$ cat src/rtl/vram_port_arbiter.sv
// Single-port VRAM/register BRAM arbiter: video scan-out has priority,
// host gets a guaranteed slot after STARVE_MAX consecutive video grants.
module vram_port_arbiter #(
    parameter int ADDR_W     = 12,
    parameter int DATA_W     = 32,
    parameter int DEPTH      = 601,
    parameter int STARVE_MAX = 4
) (
    input  logic                axi_aclk,
    input  logic                axi_aresetn,
    input  logic                vid_req,
    input  logic [ADDR_W-1:0]   vid_addr,
    output logic                vid_gnt,
    output logic                vid_rvalid,
    output logic [DATA_W-1:0]   vid_rdata,
    input  logic                host_req,
    input  logic                host_we,
    input  logic [ADDR_W-1:0]   host_addr,
    input  logic [DATA_W-1:0]   host_wdata,
    input  logic [DATA_W/8-1:0] host_wstrb,
    output logic                host_gnt,
    output logic                host_done,
    output logic [DATA_W-1:0]   host_rdata,
    output logic                host_err,
    output logic                bram_en,
    output logic [DATA_W/8-1:0] bram_we,
    output logic [ADDR_W-1:0]   bram_addr,
    output logic [DATA_W-1:0]   bram_din,
    input  logic [DATA_W-1:0]   bram_dout
);

    localparam int STRB_W = DATA_W / 8;
    localparam logic [ADDR_W:0] DEPTH_L = (ADDR_W + 1)'(DEPTH);
    localparam logic [3:0] SMAX = 4'(STARVE_MAX);

    typedef enum logic [1:0] {H_IDLE, H_WR, H_RD, H_RD2} hstate_t;

    hstate_t     state;
    hstate_t     state_nxt;
    logic [3:0]  starve_cnt;
    logic        host_pend;
    logic        host_win;
    logic        vid_win;
    logic        host_oor;
    logic        vid_v1;

    // Arbitration
    always_comb begin
        host_oor  = {1'b0, host_addr} >= DEPTH_L;
        host_pend = host_req && (state == H_IDLE);
        host_win  = host_pend && (!vid_req || starve_cnt == SMAX);
        vid_win   = vid_req && !host_win;
    end

    // Grants and BRAM strobes are held low while reset is asserted
    always_comb begin
        host_gnt  = axi_aresetn && host_win;
        vid_gnt   = axi_aresetn && vid_win;
        bram_en   = axi_aresetn && (vid_win || (host_win && !host_oor));
        bram_we   = '0;
        if (axi_aresetn && host_win && host_we && !host_oor)
            bram_we = host_wstrb;
        bram_addr = host_win ? host_addr : vid_addr;
        bram_din  = host_wdata;
    end

    always_ff @(posedge axi_aclk or negedge axi_aresetn) begin
        if (!axi_aresetn)
            starve_cnt <= '0;
        else if (!host_pend || host_win)
            starve_cnt <= '0;
        else if (vid_win && starve_cnt != SMAX)
            starve_cnt <= starve_cnt + 4'd1;
    end

    // Host FSM: state register
    always_ff @(posedge axi_aclk or negedge axi_aresetn) begin
        if (!axi_aresetn)
            state <= H_IDLE;
        else
            state <= state_nxt;
    end

    // Host FSM: next state
    always_comb begin
        state_nxt = state;
        unique case (state)
            H_IDLE: if (host_win) state_nxt = host_we ? H_WR : H_RD;
            H_WR:   state_nxt = H_IDLE;
            H_RD:   state_nxt = H_RD2;
            H_RD2:  state_nxt = H_IDLE;
            default: state_nxt = H_IDLE;
        endcase
    end

    // Host FSM: outputs
    always_comb begin
        host_done = (state == H_WR) || (state == H_RD2);
    end

    // Out-of-range reads return zero instead of BRAM contents
    always_ff @(posedge axi_aclk or negedge axi_aresetn) begin
        if (!axi_aresetn) begin
            host_err   <= 1'b0;
            host_rdata <= '0;
        end else begin
            if (host_win)
                host_err <= host_oor;
            if (state == H_RD)
                host_rdata <= host_err ? '0 : bram_dout;
        end
    end

    always_ff @(posedge axi_aclk or negedge axi_aresetn) begin
        if (!axi_aresetn) begin
            vid_v1     <= 1'b0;
            vid_rvalid <= 1'b0;
            vid_rdata  <= '0;
        end else begin
            vid_v1     <= vid_win;
            vid_rvalid <= vid_v1;
            if (vid_v1)
                vid_rdata <= bram_dout;
        end
    end

    logic unused_strb;
    assign unused_strb = ^{STRB_W{1'b0}};

endmodule

$ cat config.mk
export PLATFORM = asap7
export DESIGN_NAME = vram_port_arbiter
export DESIGN_NICKNAME = d
export VERILOG_FILES = /design/src/rtl/vram_port_arbiter.sv
export SDC_FILE = /design/constraint.sdc
export NUM_CORES = 1
export LEC_CHECK = 0
export BUFFER_PORTS_ARGS = -buffer_cell BUFx3_ASAP7_75t_R
export CELL_PAD_IN_SITES_DETAIL_PLACEMENT = 1
export CELL_PAD_IN_SITES_GLOBAL_PLACEMENT = 1
export CORE_MARGIN = 1.5
export CORE_UTILIZATION = 32
export CORNER = BC
export CTS_CLUSTER_SIZE = 20
export DETAILED_ROUTE_END_ITERATION = 8
export HOLD_SLACK_MARGIN = 2.0
export PLACE_DENSITY_LB_ADDON = 0.2
export SYNTH_ARGS = -nofsm -noshare
export SYNTH_HDL_FRONTEND = slang
export SYNTH_SLANG_ARGS = --single-unit
$ cat constraint.sdc
# times in ps, capacitances in fF
create_clock -name axi_aclk -period 170 [get_ports axi_aclk]
set_input_delay 25.5 -clock axi_aclk [delete_from_list [all_inputs] [get_ports axi_aclk]]
set_output_delay 25.5 -clock axi_aclk [all_outputs]
set_load 1 [all_outputs]
$ cat asap7_excerpts/config.mk
# Some lines of asap7/config.mk
# The design's config.mk overrides what is set with ?=.
export DONT_USE_CELLS          = *x1p*_ASAP7* *xp*_ASAP7*
export DONT_USE_CELLS          += SDF* ICG*
export MIN_ROUTING_LAYER       ?= M2
export MIN_CLK_ROUTING_LAYER   ?= M4
export MAX_ROUTING_LAYER       ?= M7
$ cat asap7_excerpts/tech.lef
# Some lines of asap7/lef/asap7_tech_1x_201209.lef
LAYER M2
  TYPE ROUTING ;
  DIRECTION HORIZONTAL ;
  WIDTH 0.018 ;
  PITCH 0.045 0.036 ;
END M2
LAYER M3
  TYPE ROUTING ;
  DIRECTION VERTICAL ;
  PITCH 0.036 ;
  WIDTH 0.018 ;
END M3
LAYER M4
  TYPE ROUTING ;
  DIRECTION HORIZONTAL ;
  PITCH 0.048 ;
  WIDTH 0.024 ;
END M4
LAYER M5
  TYPE ROUTING ;
  DIRECTION VERTICAL ;
  PITCH 0.048 ;
  WIDTH 0.024 ;
END M5
LAYER M6
  TYPE ROUTING ;
  DIRECTION HORIZONTAL ;
  PITCH 0.064 ;
  WIDTH 0.032 ;
END M6
LAYER M7
  TYPE ROUTING ;
  DIRECTION VERTICAL ;
  PITCH 0.064 ;
  WIDTH 0.032 ;
  TYPE ROUTING ;
  DIRECTION VERTICAL ;
END M7
# Some lines of asap7/lef/asap7sc7p5t_28_R_1x_220121a.lef
SITE asap7sc7p5t
  CLASS CORE ;
  SIZE 0.054 BY 0.270 ;
END asap7sc7p5t
$ cat asap7_excerpts/setRC.tcl
# Some lines of asap7/setRC.tcl
# Resistance in kohm and capacitance in fF, per um of wire. Final timing uses extracted values instead.
set_layer_rc -layer M2 -resistance 4.62311E-02 -capacitance 1.84542E-01
set_layer_rc -layer M3 -resistance 3.63251E-02 -capacitance 1.53955E-01
set_layer_rc -layer M4 -resistance 2.03083E-02 -capacitance 1.89434E-01
set_layer_rc -layer M5 -resistance 1.93005E-02 -capacitance 1.71593E-01
set_layer_rc -layer M6 -resistance 1.18619E-02 -capacitance 1.76146E-01
set_layer_rc -layer M7 -resistance 1.25311E-02 -capacitance 1.47030E-01
set_wire_rc -signal -resistance 3.23151E-02 -capacitance 1.73323E-01
set_wire_rc -clock -resistance 5.13971E-02 -capacitance 1.44549E-01
$ cat asap7_excerpts/cells.lib
/* Parts of the Liberty data used for synthesis and timing (excerpt, values as in the source). It
   holds, for a selection of cell families, the type with the most total area after synthesis of the
   first run. It also covers part of the worst setup path after synthesis of the first run. Delay
   tables are given for some arcs of that path. The other tables are samples, cut to their first
   index points. Units and nominal conditions, the same in each file, are given once. Everything
   else is left out. */
/* asap7/lib/NLDM/asap7sc7p5t_AO_RVT_FF_nldm_211120.lib.gz */
library (asap7sc7p5t_AO_RVT_FF_nldm_211120) {
  delay_model : table_lookup;
  capacitive_load_unit (1,ff);
  leakage_power_unit : "1pW";
  time_unit : "1ps";
  voltage_unit : "1V";
  nom_temperature : 0;
  nom_voltage : 0.77;
  operating_conditions (PVT_0P77V_0C) {
    process : 1;
    temperature : 0;
    voltage : 0.77;
  }
  power_lut_template (power_template_7x7_x1) {
    variable_1 : input_transition_time;
    variable_2 : total_output_net_capacitance;
  }
  cell (AO21x1_ASAP7_75t_R) {
    area : 0.08748;
    leakage_power () {
      value : 82.0151;
    }
    pin (Y) {
      direction : output;
      function : "(A1 * A2) + (B)";
      internal_power () {
        related_pin : "B";
        when : "(!A1 * !A2)";
        rise_power (power_template_7x7_x1) {
          index_1 ("5, 10");
          index_2 ("0.72, 1.44");
          values ( \
            "0.124563, 0.130423", \
            "0.118582, 0.123404" \
          );
        }
      }
    }
    pin (A1) {
      direction : input;
      capacitance : 0.620008;
      rise_capacitance : 0.620008;
      fall_capacitance : 0.611597;
    }
    pin (A2) {
      direction : input;
      capacitance : 0.634173;
      rise_capacitance : 0.634173;
      fall_capacitance : 0.634001;
    }
    pin (B) {
      direction : input;
      capacitance : 0.634463;
      rise_capacitance : 0.626818;
      fall_capacitance : 0.634463;
    }
  }
}
/* asap7/lib/NLDM/asap7sc7p5t_INVBUF_RVT_FF_nldm_220122.lib.gz */
library (asap7sc7p5t_INVBUF_RVT_FF_nldm_211120) {
  lu_table_template (delay_template_7x7_x1) {
    variable_1 : input_net_transition;
    variable_2 : total_output_net_capacitance;
  }
  cell (BUFx2_ASAP7_75t_R) {
    area : 0.0729;
    leakage_power () {
      value : 86.9786;
    }
    pin (Y) {
      direction : output;
      function : "A";
    }
    pin (A) {
      direction : input;
      capacitance : 0.577042;
      rise_capacitance : 0.577042;
      fall_capacitance : 0.576706;
    }
  }
  cell (BUFx6f_ASAP7_75t_R) {
    area : 0.1458;
    pin (Y) {
      direction : output;
      function : "A";
      timing () {
        related_pin : "A";
        timing_sense : positive_unate;
        timing_type : combinational;
        cell_rise (delay_template_7x7_x1) {
          index_1 ("5, 10, 20, 40, 80, 160, 320");
          index_2 ("2.88, 5.76, 11.52, 23.04, 46.08, 92.16, 184.32");
          values ( \
            "11.1796, 12.8783, 15.8158, 21.211, 31.6714, 52.4367, 93.878", \
            "12.7552, 14.4453, 17.3573, 22.7503, 33.1754, 54.0266, 95.4381", \
            "15.2904, 17.0001, 19.9247, 25.3504, 35.7968, 56.5456, 97.9057", \
            "18.7636, 20.5212, 23.5191, 28.9429, 39.4394, 60.216, 101.649", \
            "23.2679, 25.1298, 28.2278, 33.6601, 44.03, 64.9119, 106.453", \
            "28.7549, 30.8306, 34.1025, 39.6278, 50.11, 70.8639, 112.367", \
            "34.8474, 37.2272, 40.9109, 46.8083, 57.3144, 77.7961, 119.399" \
          );
        }
      }
    }
    pin (A) {
      direction : input;
      capacitance : 1.33316;
      rise_capacitance : 1.33316;
      fall_capacitance : 1.32962;
    }
  }
  cell (INVx1_ASAP7_75t_R) {
    area : 0.04374;
    leakage_power () {
      value : 32.6162;
    }
    pin (Y) {
      direction : output;
      function : "!A";
    }
    pin (A) {
      direction : input;
      capacitance : 0.683716;
      rise_capacitance : 0.683678;
      fall_capacitance : 0.683716;
    }
  }
}
/* asap7/lib/NLDM/asap7sc7p5t_SIMPLE_RVT_FF_nldm_211120.lib.gz */
library (asap7sc7p5t_SIMPLE_RVT_FF_nldm_250407) {
  cell (AND3x1_ASAP7_75t_R) {
    area : 0.08748;
    cell_leakage_power : 64.4823;
    leakage_power () {
      value : 64.4823;
    }
    pin (Y) {
      direction : output;
      function : "(A * B * C)";
    }
    pin (A) {
      direction : input;
      capacitance : 0.653322;
      rise_capacitance : 0.652422;
      fall_capacitance : 0.653322;
    }
    pin (B) {
      direction : input;
      capacitance : 0.612447;
      rise_capacitance : 0.612447;
      fall_capacitance : 0.601276;
    }
    pin (C) {
      direction : input;
      capacitance : 0.645417;
      rise_capacitance : 0.645417;
      fall_capacitance : 0.633478;
    }
  }
}
/* asap7/lib/NLDM/asap7sc7p5t_SEQ_RVT_FF_nldm_220123.lib */
library (asap7sc7p5t_SEQ_RVT_FF_nldm_220123) {
  lu_table_template (delay_template_7x7) {
    variable_1 : input_net_transition;
    variable_2 : total_output_net_capacitance;
  }
  power_lut_template (passive_power_template_7x1) {
    variable_1 : input_transition_time;
  }
  cell (DFFASRHQNx1_ASAP7_75t_R) {
    area : 0.37908;
    leakage_power () {
      value : 190.671;
    }
    pin (QN) {
      direction : output;
      function : "IQN";
      timing () {
        related_pin : "CLK";
        timing_sense : non_unate;
        timing_type : rising_edge;
        cell_fall (delay_template_7x7) {
          index_1 ("5, 10, 20, 40, 80, 160, 320");
          index_2 ("0.72, 1.44, 2.88, 5.76, 11.52, 23.04, 46.08");
          values ( \
            "36.5224, 40.4407, 46.7566, 56.3899, 71.9257, 99.6584, 153.253", \
            "38.0546, 41.9779, 48.2945, 57.9249, 73.4601, 101.169, 154.744", \
            "40.8568, 44.7739, 51.0991, 60.73, 76.2625, 103.966, 157.508", \
            "45.0069, 48.9207, 55.2367, 64.8754, 80.4174, 108.155, 161.747", \
            "50.5199, 54.4289, 60.7485, 70.3828, 85.9414, 113.695, 167.257", \
            "57.7569, 61.6462, 67.9493, 77.5765, 93.1119, 120.851, 174.49", \
            "66.8251, 70.6945, 76.9778, 86.5942, 102.135, 129.85, 183.41" \
          );
        }
      }
    }
    pin (CLK) {
      direction : input;
      capacitance : 0.503152;
      rise_capacitance : 0.503152;
      fall_capacitance : 0.502958;
      internal_power () {
        when : "(!D * !RESETN * !SETN * !QN)";
        rise_power (passive_power_template_7x1) {
          index_1 ("5, 10, 20");
          values ( \
            "0.3345, 0.32966, 0.324972" \
          );
        }
      }
    }
    pin (D) {
      direction : input;
      capacitance : 0.623429;
      rise_capacitance : 0.623429;
      fall_capacitance : 0.620511;
    }
    pin (RESETN) {
      direction : input;
      capacitance : 0.802909;
      rise_capacitance : 0.802909;
      fall_capacitance : 0.800303;
    }
    pin (SETN) {
      direction : input;
      capacitance : 1.16446;
      rise_capacitance : 1.16211;
      fall_capacitance : 1.16446;
    }
    ff (IQN,IQNN) {
      clear : "!SETN";
      clocked_on : "CLK";
      next_state : "!D";
      preset : "!RESETN";
    }
  }
}
* After elaboration in Yosys (flattened, before gate mapping)
Cells that the tools add are included.
Operators by class: eq/ne operators 6, $lt $le $gt $ge 1, add/subtract/negate cells 1, reduce and logical (&&, ||, !) cells 21, muxes and demuxes 8
Operator list (number):
- 32-bit two-way mux | 1
- 12-bit by 10-bit >= comparator with 1-bit output (second input constant) | 1
- 12-bit two-way mux | 1
- 4-bit two-way mux | 3
- 1-bit logical AND | 10
- 2-bit case mux with 3 select lines | 1
- 4-bit by 1-bit adder with 4-bit output (second input constant) | 1
- 2-bit equality test (second input constant) | 2
- 4-bit by 3-bit equality test with 1-bit output (second input constant) | 1
- 1-bit logical NOT | 4
- 1-bit logical OR | 4
- 2-bit two-way mux | 2
- 4-bit by 3-bit inequality test with 1-bit output (second input constant) | 1
- 2-bit by 1-bit equality test with 1-bit output (second input constant) | 1
- 2-bit logical NOT | 1
- 2-bit inequality test (second input constant) | 1
- 2-bit nonzero test | 1
- 2-bit OR reduction | 1
Word-level totals: bits of input ports 97, output and inout port bits 118, word-level logic and storage cells 44, register bits after elaboration 73

* Logic depth before layout (Yosys ltp)
Gate-level depths: netlist of the first run.
word-level depth 8, gate-level depth with buffers 5, mapped depth without buffers 4

* Least setup slack after synthesis of the first run
OpenSTA, ideal clock, no wires.
path type register to output, start register starve_cnt[0], end output port bram_addr[10], data required time 144.5 ps, setup slack -3.1 ps, arrival time 147.6 ps, stages on the path, launching flop included 6, cells stage by stage DFFASRHQNx1 > AND2x4 > AO31x2 > NAND2x2 > BUFx6f > AO21x2
Between the ends: longest elaborated chain between the ends 4
Ends and longest elaborated chain:
- from (decl) | RTL line 40 | logic [3:0] starve_cnt;
- from (signal assigned) | RTL line 73 | starve_cnt <= starve_cnt + 4'd1;
- 4-bit by 3-bit equality test with 1-bit output | RTL line 51 | host_win = host_pend && (!vid_req || starve_cnt == SMAX);
- 1-bit logical OR | RTL line 51
- 1-bit logical AND | RTL line 51
- 12-bit two-way mux | RTL line 63 | bram_addr = host_win ? host_addr : vid_addr;
- to (decl) | RTL line 27 | output logic [ADDR_W-1:0] bram_addr,
No other way between the ends.

* Worst setup path after layout of the first run
start register starve_cnt[1], end output port bram_addr[10]
Same word-level chain as after synthesis.

* Use of the excerpt's cells after synthesis of the first run
Instances and area:
- DFFASRHQNx1 | number 73, total area 27.673 sq um
- AO21x1 | number 68, total area 5.949 sq um
- AND3x1 | number 49, total area 4.287 sq um
- BUFx2 | number 48, total area 3.499 sq um
- INVx1 | number 73, total area 3.193 sq um
- BUFx6f | number 2, total area 0.292 sq um
- other types (24) | number 76, total area 7.917 sq um
- all cells | number 389, total area 52.809 sq um

* Cell delays on the worst setup path before layout of the first run
OpenSTA, ideal clock, no wires.
Start of the path: path type register to output, launch clock arrival 0.0 ps
Arc by arc:
- DFFASRHQNx1 | timing arc CLK to QN, transitions rise to fall, input transition 0.0 ps, load 4.54 fF, cell delay 50.8 ps
- AND2x4 | timing arc B to Y, transitions fall to fall, input transition 34.7 ps, load 1.78 fF, cell delay 20.7 ps
- AO31x2 | timing arc A3 to Y, transitions fall to fall, input transition 6.7 ps, load 8.75 fF, cell delay 25.0 ps
- NAND2x2 | timing arc A to Y, transitions fall to rise, input transition 24.4 ps, load 3.87 fF, cell delay 17.2 ps
- BUFx6f | timing arc A to Y, transitions rise to rise, input transition 20.2 ps, load 7.25 fF, cell delay 17.8 ps
- AO21x2 | timing arc A2 to Y, transitions rise to rise, input transition 10.9 ps, load 1.00 fF, cell delay 16.1 ps
At the end point: arrival time 147.6 ps, data required time 144.5 ps, setup slack -3.1 ps

==> results of run 1 <==
==> metrics by stage <==
stage / hold WS (ps) / instances / setup slack [ps] / instance area, sq um
2_1_floorplan: 8.60 / 461 / -2.08 / 56.0
3_3_place_gp: 33.4 / 676 / -3.92 / 70.1
3_5_place_dp: 33.6 / 676 / -7.89 / 70.1
4_1_cts: 2.34 / 763 / -56.3 / 77.8
5_1_grt: 2.83 / 764 / -63.3 / 77.9
6_report: 4.38 / 764 / -55.3 / 77.9
==> power by group through the flow <==
stage / clock network (uW) / registers, uW / logic (uW)
after floorplan: 0 / 895 / 669
final: 455 / 879 / 1200
after detailed placement: 0 / 898 / 1170
after global routing: 482 / 888 / 1270
after global placement: 0 / 895 / 1160
after CTS: 464 / 880 / 1220
==> cells by family after synthesis <==
logic type             synth area share
AO/OA/AOI/OAI                     0.151
XOR/XNOR                        0.00607
buffers and inverters             0.136
flip-flops                        0.524
other                          0.000828
AND/OR/NAND/NOR                   0.182
==> flip-flops by register name, summed over array words and instances (netlist names) <==
signal and cells:
starve_cnt 4, vid_v1 1, vid_rvalid 1, state 2, host_rdata 32, host_err 1, vid_rdata 32
==> per-layer routing <==
metal / vias up / GRT usage / share of wire
M4: 115 / 0.0410 / 0.11
M5: 22 / 0.0345 / 0.062
M2: 2400 / 0.145 / 0.36
M7: - / 0 / 0
M6: 0 / 0.00278 / 0.0019
M3: 250 / 0.153 / 0.47
M1: 1678 / - / -
==> worst max-delay path: cells and delay by family, from the launching register on <==
family / cells / cell delay, ps
and+or+nand+nor: 2 / 32
buffers and inverters: 2 / 30
DFF: 1 / 47
AOI/OAI and AO/OA: 2 / 41
==> placed cells by master, fill, tap and decap left out, drive strengths merged <==
| cell type | n |
|---|---|
| AND2 | 40 |
| AOI21 | 2 |
| AND5 | 1 |
| AND3 | 50 |
| TIEHI | 73 |
| CKINVDC | 2 |
| BUF | 253 |
| NOR2 | 2 |
| OAI21 | 2 |
| AND4 | 2 |
| NAND2 | 5 |
| OR2 | 1 |
| OR5 | 1 |
| AO31 | 2 |
| XNOR2 | 1 |
| AO21 | 76 |
| DFFASRHQN | 73 |
| NOR3 | 1 |
| XOR2 | 1 |
| INV | 77 |
| OA21 | 2 |
| AO32 | 1 |
| AOI211 | 1 |
| OR3 | 1 |
==> worst max-delay path by stage <==
stage,from,end,slack (ps),depth (start not counted)
3_5_place_dp,starve_cnt[0],bram_addr[8],-8,6
6_report,starve_cnt[1],bram_addr[10],-55,6
4_1_cts,starve_cnt[1],bram_addr[5],-56,6
3_3_place_gp,starve_cnt[0],bram_addr[1],-4,6
5_1_grt,starve_cnt[0],bram_addr[10],-63,6
2_1_floorplan,starve_cnt[0],bram_addr[10],-2,5
==> final cells by class <==
type / instances / area, sq um / area share
sequential: 73 / 27.7 / 0.355
inverter: 73 / 3.21 / 0.0412
tie: 73 / 3.19 / 0.0410
clock inverter: 6 / 0.977 / 0.0125
tap: 94 / 2.74 / 0.0352
timing repair buffer: 243 / 20.7 / 0.265
clock buffer: 10 / 1.15 / 0.0148
multi-input combinational: 192 / 18.3 / 0.235
==> repair_timing <==
action                                 CTS  global route
pin swaps                               16             2
endpoints found under the hold margin   83             1
setup endpoints to repair               19            20
resized for setup                        4             3
cloned                                   3             0
hold buffers                            67             1
setup buffers                            1             0
==> qor.csv, run 1 <==
metric,value,unit
"Clk Latency, worst-skew pair",47,ps
failing checks,negative setup slack,
worst vdd ir,0.00624,V
power share of the clock group,0.179,
Std-Cell Rows,47,
switching pwr,891,uW
CTS sink count,73,
DIE AREA,251,sq um
Yosys cell types,30,
pwr dens,32600,nW/um^2
vias in the first global route,4604,
Yosys reg bits,73,
total number of vias,4465,
Logic pwr share,0.475,
Initial Util,0.325,
share of cells above drive strength 1,0.478,
count of input and output buffers,150,
first-pass GRT wire length,2400,um
area share of the largest cell type after synthesis,0.524,
Pins Over Slew Limit,0,
RR Endpoint,starve_cnt[3],
setup TNS,-977,ps
fraction of registers with async set/reset,1.00,
Mapped Area,52.8,sq um
Worst-Margin Slew,146,ps
minimum clock period,225,ps
grt ovf,0,
Clock transition at path regs,18,ps
DRT M2 WL,557,um
Slew headroom,0.543,
clock root cell,BUFx4,
CTS H-tree lvls,3,
Reg2Reg Depth,5,
Core ar.,162,sq um
gr usage total,0.0764,
crit-path max cell delay,47,ps
Tcrit/Tclk final,1.33,
Fillers,1172,
total of max-cap violations,0,
vias per inst,5.84,
top_reg_cell synth,DFFASRHQNx1,
register area share after synthesis,0.524,
endpoints failing setup,19,
fin util,0.480,
Synth top cells by count,"73 x DFFASRHQNx1, 73 x INVx1, 68 x AO21x1, 49 x AND3x1, 48 x BUFx2",
M4 wire len,169,um
crit start category,flop,
Gate Count Post-Synth,389,
Worst Hold Class,input port to flop,
class of the most critical setup path,flop to output pin,
DPL Wire Length,1120,um
Hold Path Origin,host_we,
Worst setup EP type,output pin,
Ports,215,
largest area contributor in the netlist,DFFASRHQNx1,
FMAX,4440,MHz
CTS buffer count,9,
synth top area cells,"DFFASRHQNx1 52%, AO21x1 11%, AND3x1 8.1%, BUFx2 6.6%, AND2x2 6.5%",
DIE HEIGHT,15.8,um
pin count of the biggest net entering global routing,57,
Worst EP required,145,ps
CTS max path bufs,2,
Worst R2R Setup Slack,8,ps
Hold Crit Depth,3,
Min-Delay Endpoint,state[0],
final total power,2540,uW
Die X,15.8,um
CTS tree,built,
gp weighted congestion,0.549,
Layout area overhead,47.5,%
static leakage,0.0411,uW
Power Internal,1650,uW
drt total wl,1550,um
final hold vios,0,
RSZ-0062 raised after global routing,true,
final worst slack,-55.3,ps
initial DRC count,72,
Wirelength per Cell,2.03,um
crit path max-delay cell type,DFFASRHQNx1,
antenna diode count,0,
switching part of the total,0.351,
fin nets,762,
Reg2Reg Launch Point,starve_cnt[0],
WP data arrival,200,ps
DRC errors left,0,
DR WL M3,722,um
Final Skew,2.42,ps
part of the power in registers,0.346,
Initial DRT Pass Iterations,2,
Avg Inst Size Synth,0.136,sq um
Crit Path Max Fanout,5,
Yosys warning count,1,
crit-path cells,AND2x4 -> AO31x2 -> BUFx6f -> AND3x1 -> AO21x2 -> BUFx3,
status,"finished, violations left",
post-route ant nets,0,
No activity file was read; power rests on OpenSTA's default activity.
==> run 2: changes to the inputs <==
SETUP_SLACK_MARGIN = 5.0   (was not set)
==> qor.csv, run 2 (same netlist as run 1, synthesis figures left out) <==
metric,value,unit
most frequent cells in the layout,"173 x BUFx3, 73 x DFFASRHQNx1, 73 x TIEHIx1",
pin count of the biggest net entering global routing,56,
DIE AREA,251,sq um
first-pass GRT wire length,2430,um
Wirelength per Cell,2.03,um
final worst slack,-54.4,ps
vias in the first global route,4538,
grt ovf,0,
CTS H-tree lvls,3,
FMAX,4460,MHz
Crit Path Max Fanout,6,
drt total wl,1560,um
post-route ant nets,0,
count of input and output buffers,150,
"commonest non-fill, non-tap cell in the layout",BUFx3,
Initial Util,0.325,
minimum clock period,224,ps
status,"finished, violations left",
class of the most critical setup path,flop to output pin,
Layout area overhead,47.7,%
Fillers,1150,
Top Registers,"host_rdata (32), vid_rdata (32), starve_cnt (4)",
WP data arrival,199,ps
"Clk Latency, worst-skew pair",46,ps
CTS max path bufs,2,
Crit path max-delay family,flip-flops,
Die X,15.8,um
worst vdd ir,0.00574,V
Slew headroom,0.642,
DPL Wire Length,1110,um
endpoints failing setup,19,
crit-path cells,AND2x4 -> AO31x2 -> BUFx3 -> AND3x1 -> AO21x2 -> BUFx3,
total number of vias,4524,
Initial DRT Pass Iterations,2,
Clock transition at path regs,16,ps
fin util,0.480,
crit path max-delay cell type,DFFASRHQNx1,
crit-path max cell delay,46,ps
fin nets,768,
clock root cell,BUFx4,
static leakage,0.0415,uW
failing checks,negative setup slack,
Final Skew,2.55,ps
worst path bufs/invs,2,
Worst setup EP type,output pin,
DIE HEIGHT,15.8,um
CTS tree,built,
DRC errors left,0,
initial DRC count,100,
Std-Cell Rows,47,
share of cells above drive strength 1,0.483,
Tcrit/Tclk final,1.32,
Crit path top cell by count,BUFx3,
Worst EP required,145,ps
Pins Over Slew Limit,0,
Core ar.,162,sq um
total of max-cap violations,0,
Worst-Margin Slew,115,ps
vias per inst,5.88,
Ports,215,
CTS buffer count,9,
crit start category,flop,
CTS sink count,73,
Worst Hold Class,input port to flop,
RSZ-0062 raised after global routing,true,
final hold vios,0,
gp weighted congestion,0.550,
gr usage total,0.0774,
final hold slack,7.13,ps
pwr dens,32600,nW/um^2
antenna diode count,0,
run 2: repair_timing:
| item | 4_1_cts | 5_1_grt |
|---|---|---|
| endpoints found under the hold margin | 66 | 1 |
| setup buffers | 5 | 0 |
| pin swaps | 18 | 3 |
| endpoints found under the setup margin | 21 | 20 |
| cloned | 4 | 0 |
| hold buffers | 66 | 1 |
| resized for setup | 6 | 2 |
run 2: worst min-delay path, cell delays in order:
cell and delay, ps:
BUFx2 10, BUFx3 12, BUFx2 13, OAI21x1 6
run 2: final cells by class:
cell class              instances  area, sq um  share of cell area
flip-flops and latches         73         27.7               0.355
repair buffers                248         21.2               0.272
multi-input cells             193         18.4               0.236
inverters                      73         3.22              0.0413
tie cells                      73         3.19              0.0409
well taps                      94         2.74              0.0352
clock buffers                  13         1.41              0.0181
clock inverters                 2        0.160             0.00206
run 2: final timing paths:
kind                                    start       endpoint  slack, ps  cells past startpoint
min in group asynchronous         axi_aresetn  starve_cnt[3]          9                      3
worst min-delay path                  host_we       state[1]          7                      4
worst max register to register  starve_cnt[1]       state[1]         11                      6
max in group asynchronous         axi_aresetn   vid_rdata[3]        122                      3
worst max-delay path            starve_cnt[0]   bram_addr[8]        -54                      6
worst min register to register  host_rdata[1]  host_rdata[1]         49                      2
run 2: power breakdown:
part           switching, uW  total [uW]  internal [uW]
registers               66.4         883            816
logic                    572        1240            666
clock network            223         423            200
total                    861        2540           1680
run 2: metrics by stage:
stage / setup slack (ps) / std cells / total power, uW / TNS, ps / cell area, sq um
final: -54.4 / 769 / 2540 / -954 / 78.0
after global routing: -62.4 / 769 / 2650 / -1093 / 78.0
after CTS: -55.9 / 768 / 2570 / -979 / 77.9
after detailed placement: -14.9 / 678 / 2070 / -240 / 70.2
after global placement: -13.1 / 678 / 2060 / -204 / 70.2
after floorplan: -1.99 / 461 / 1560 / -19.9 / 56.0
run 2: routing by layer:
metal	wire length, um	global-route usage	up-vias
M5	82	0.0312	24
M2	589	0.159	2425
M4	175	0.0394	117
M3	711	0.149	267
M6	4	0.00303	0
M7	0	0	-
M1	-	-	1691
==> run 3: changes to the inputs <==
BUFFER_PORTS_ARGS = -buffer_cell BUFx2_ASAP7_75t_R   (was -buffer_cell BUFx3_ASAP7_75t_R)
MAX_ROUTING_LAYER = M5   (was not set)
==> qor.csv, run 3 (same netlist as run 1, synthesis figures left out) <==
metric,value,unit
DIE AREA,251,sq um
CTS sink count,73,
DP Area,68.0,sq um
"Clk Latency, worst-skew pair",47,ps
"commonest non-fill, non-tap cell in the layout",BUFx2,
most frequent cells in the layout,"198 x BUFx2, 73 x INVx1, 73 x DFFASRHQNx1, 73 x TIEHIx1, 68 x AO21x1",
final hold vios,0,
"Design Area, Final",75.4,sq um
fin nets,765,
minimum clock period,226,ps
Core ar.,162,sq um
Worst EP required,145,ps
Std-Cell Rows,47,
pwr dens,32100,nW/um^2
DIE HEIGHT,15.8,um
class of the most critical setup path,flop to output pin,
antenna diode count,0,
Fillers,1164,
DRC errors left,0,
gp weighted congestion,0.604,
final worst slack,-55.9,ps
power share of the clock group,0.175,
failing checks,negative setup slack,
static leakage,0.0377,uW
Tcrit/Tclk final,1.33,
fin util,0.464,
Wirelength per Cell,2.04,um
count of input and output buffers,150,
pin count of the biggest net entering global routing,55,
Initial DRT Pass Iterations,2,
grt ovf,0,
CTS max path bufs,2,
Worst-Margin Slew,107,ps
total number of vias,4465,
initial DRC count,86,
switching part of the total,0.354,
crit path max-delay cell type,DFFASRHQNx1,
vias in the first global route,4591,
crit-path cells,AND2x4 -> AO31x2 -> BUFx3 -> AND3x1 -> AO21x1 -> BUFx3,
setup TNS,-983,ps
Layout area overhead,42.8,%
endpoints failing setup,19,
worst path bufs/invs,2,
total of max-cap violations,0,
Pins Over Slew Limit,0,
post-route ant nets,0,
worst vdd ir,0.00602,V
Initial Util,0.325,
Logic pwr share,0.462,
Clock transition at path regs,18,ps
crit-path max cell delay,46,ps
Crit path top cell by count,BUFx3,
Top Registers,"host_rdata (32), vid_rdata (32), starve_cnt (4)",
"non-filler cells, final",766,
drt total wl,1560,um
gr usage total,0.0997,
Slew headroom,0.667,
Final Skew,3.46,ps
Ports,215,
CP startpoint,starve_cnt[0],
switching pwr,857,uW
status,"finished, violations left",
WP data arrival,200,ps
crit start category,flop,
CTS H-tree lvls,3,
Reg2Reg Launch Point,state[0],
share of cells above drive strength 1,0.478,
RSZ-0062 raised after global routing,true,
Crit path max-delay family,flip-flops,
part of the power in registers,0.363,
Hold Path Origin,host_we,
Worst Hold Class,input port to flop,
Inst Count DP,678,
first-pass GRT wire length,2400,um
setup slack after placement,-15.4,ps
Die X,15.8,um
FMAX,4430,MHz
CTS buffer count,9,
Crit Path Max Fanout,6,
DPL Wire Length,1120,um
vias per inst,5.83,
CTS tree,built,
Power Internal,1570,uW
clock root cell,BUFx4,
Worst setup EP type,output pin,
-- run 3: cell type report --
type	instances	area (sq um)	area share
well taps	94	2.74	0.0364
inverters	73	3.19	0.0424
repair buffers	247	18.9	0.251
clock buffers	11	1.22	0.0162
flip-flops and latches	73	27.7	0.367
multi-input cells	191	18.1	0.241
tie cells	73	3.19	0.0424
clock inverters	4	0.321	0.00425
-- run 3: worst min-delay path, delay by kind of cell --
kind	cells	cell delay [ps]
AOI/OAI and AO/OA	1	16
buffers and inverters	2	24
-- run 3: metrics by stage --
stage                     hold slack (ps)  power (uW)
after floorplan                      8.60        1560
after global placement               34.8        1960
after detailed placement             35.5        1970
after CTS                            2.05        2430
after global routing                 3.86        2530
final                                5.57        2420
-- run 3: final timing paths --
path / to / slack [ps] / depth (start not counted)
worst max-delay path: bram_addr[1] / -56 / 6
worst min-delay path: state[0] / 6 / 3
worst max register to register: host_rdata[16] / 17 / 5
worst min register to register: host_rdata[2] / 48 / 2
max in group asynchronous: vid_rdata[28] / 121 / 3
min in group asynchronous: starve_cnt[2] / 12 / 3
-- run 3: metal layers --
layer  vias up  wire (um)  GRT usage
M1        1682          -          -
M7           -          0          -
M2        2366        587      0.158
M3         275        710      0.151
M6           0          0          -
M4         142        180     0.0387
M5           0         80     0.0286
-- run 3: repair_timing --
action	4_1_cts	5_1_grt
hold buffers	65	1
setup buffers	3	4
gates cloned	1	0
hold endpoints to repair	66	1
setup endpoints to repair	21	21
resized for setup	19	0
pin swaps	10	1
-- run 3: power by group through the flow --
stage / combinational (uW) / clock (uW) / sequential (uW)
after floorplan: 669 / 0 / 895
after global placement: 1060 / 0 / 894
after detailed placement: 1070 / 0 / 898
after CTS: 1120 / 431 / 882
after global routing: 1190 / 453 / 889
final: 1120 / 423 / 881
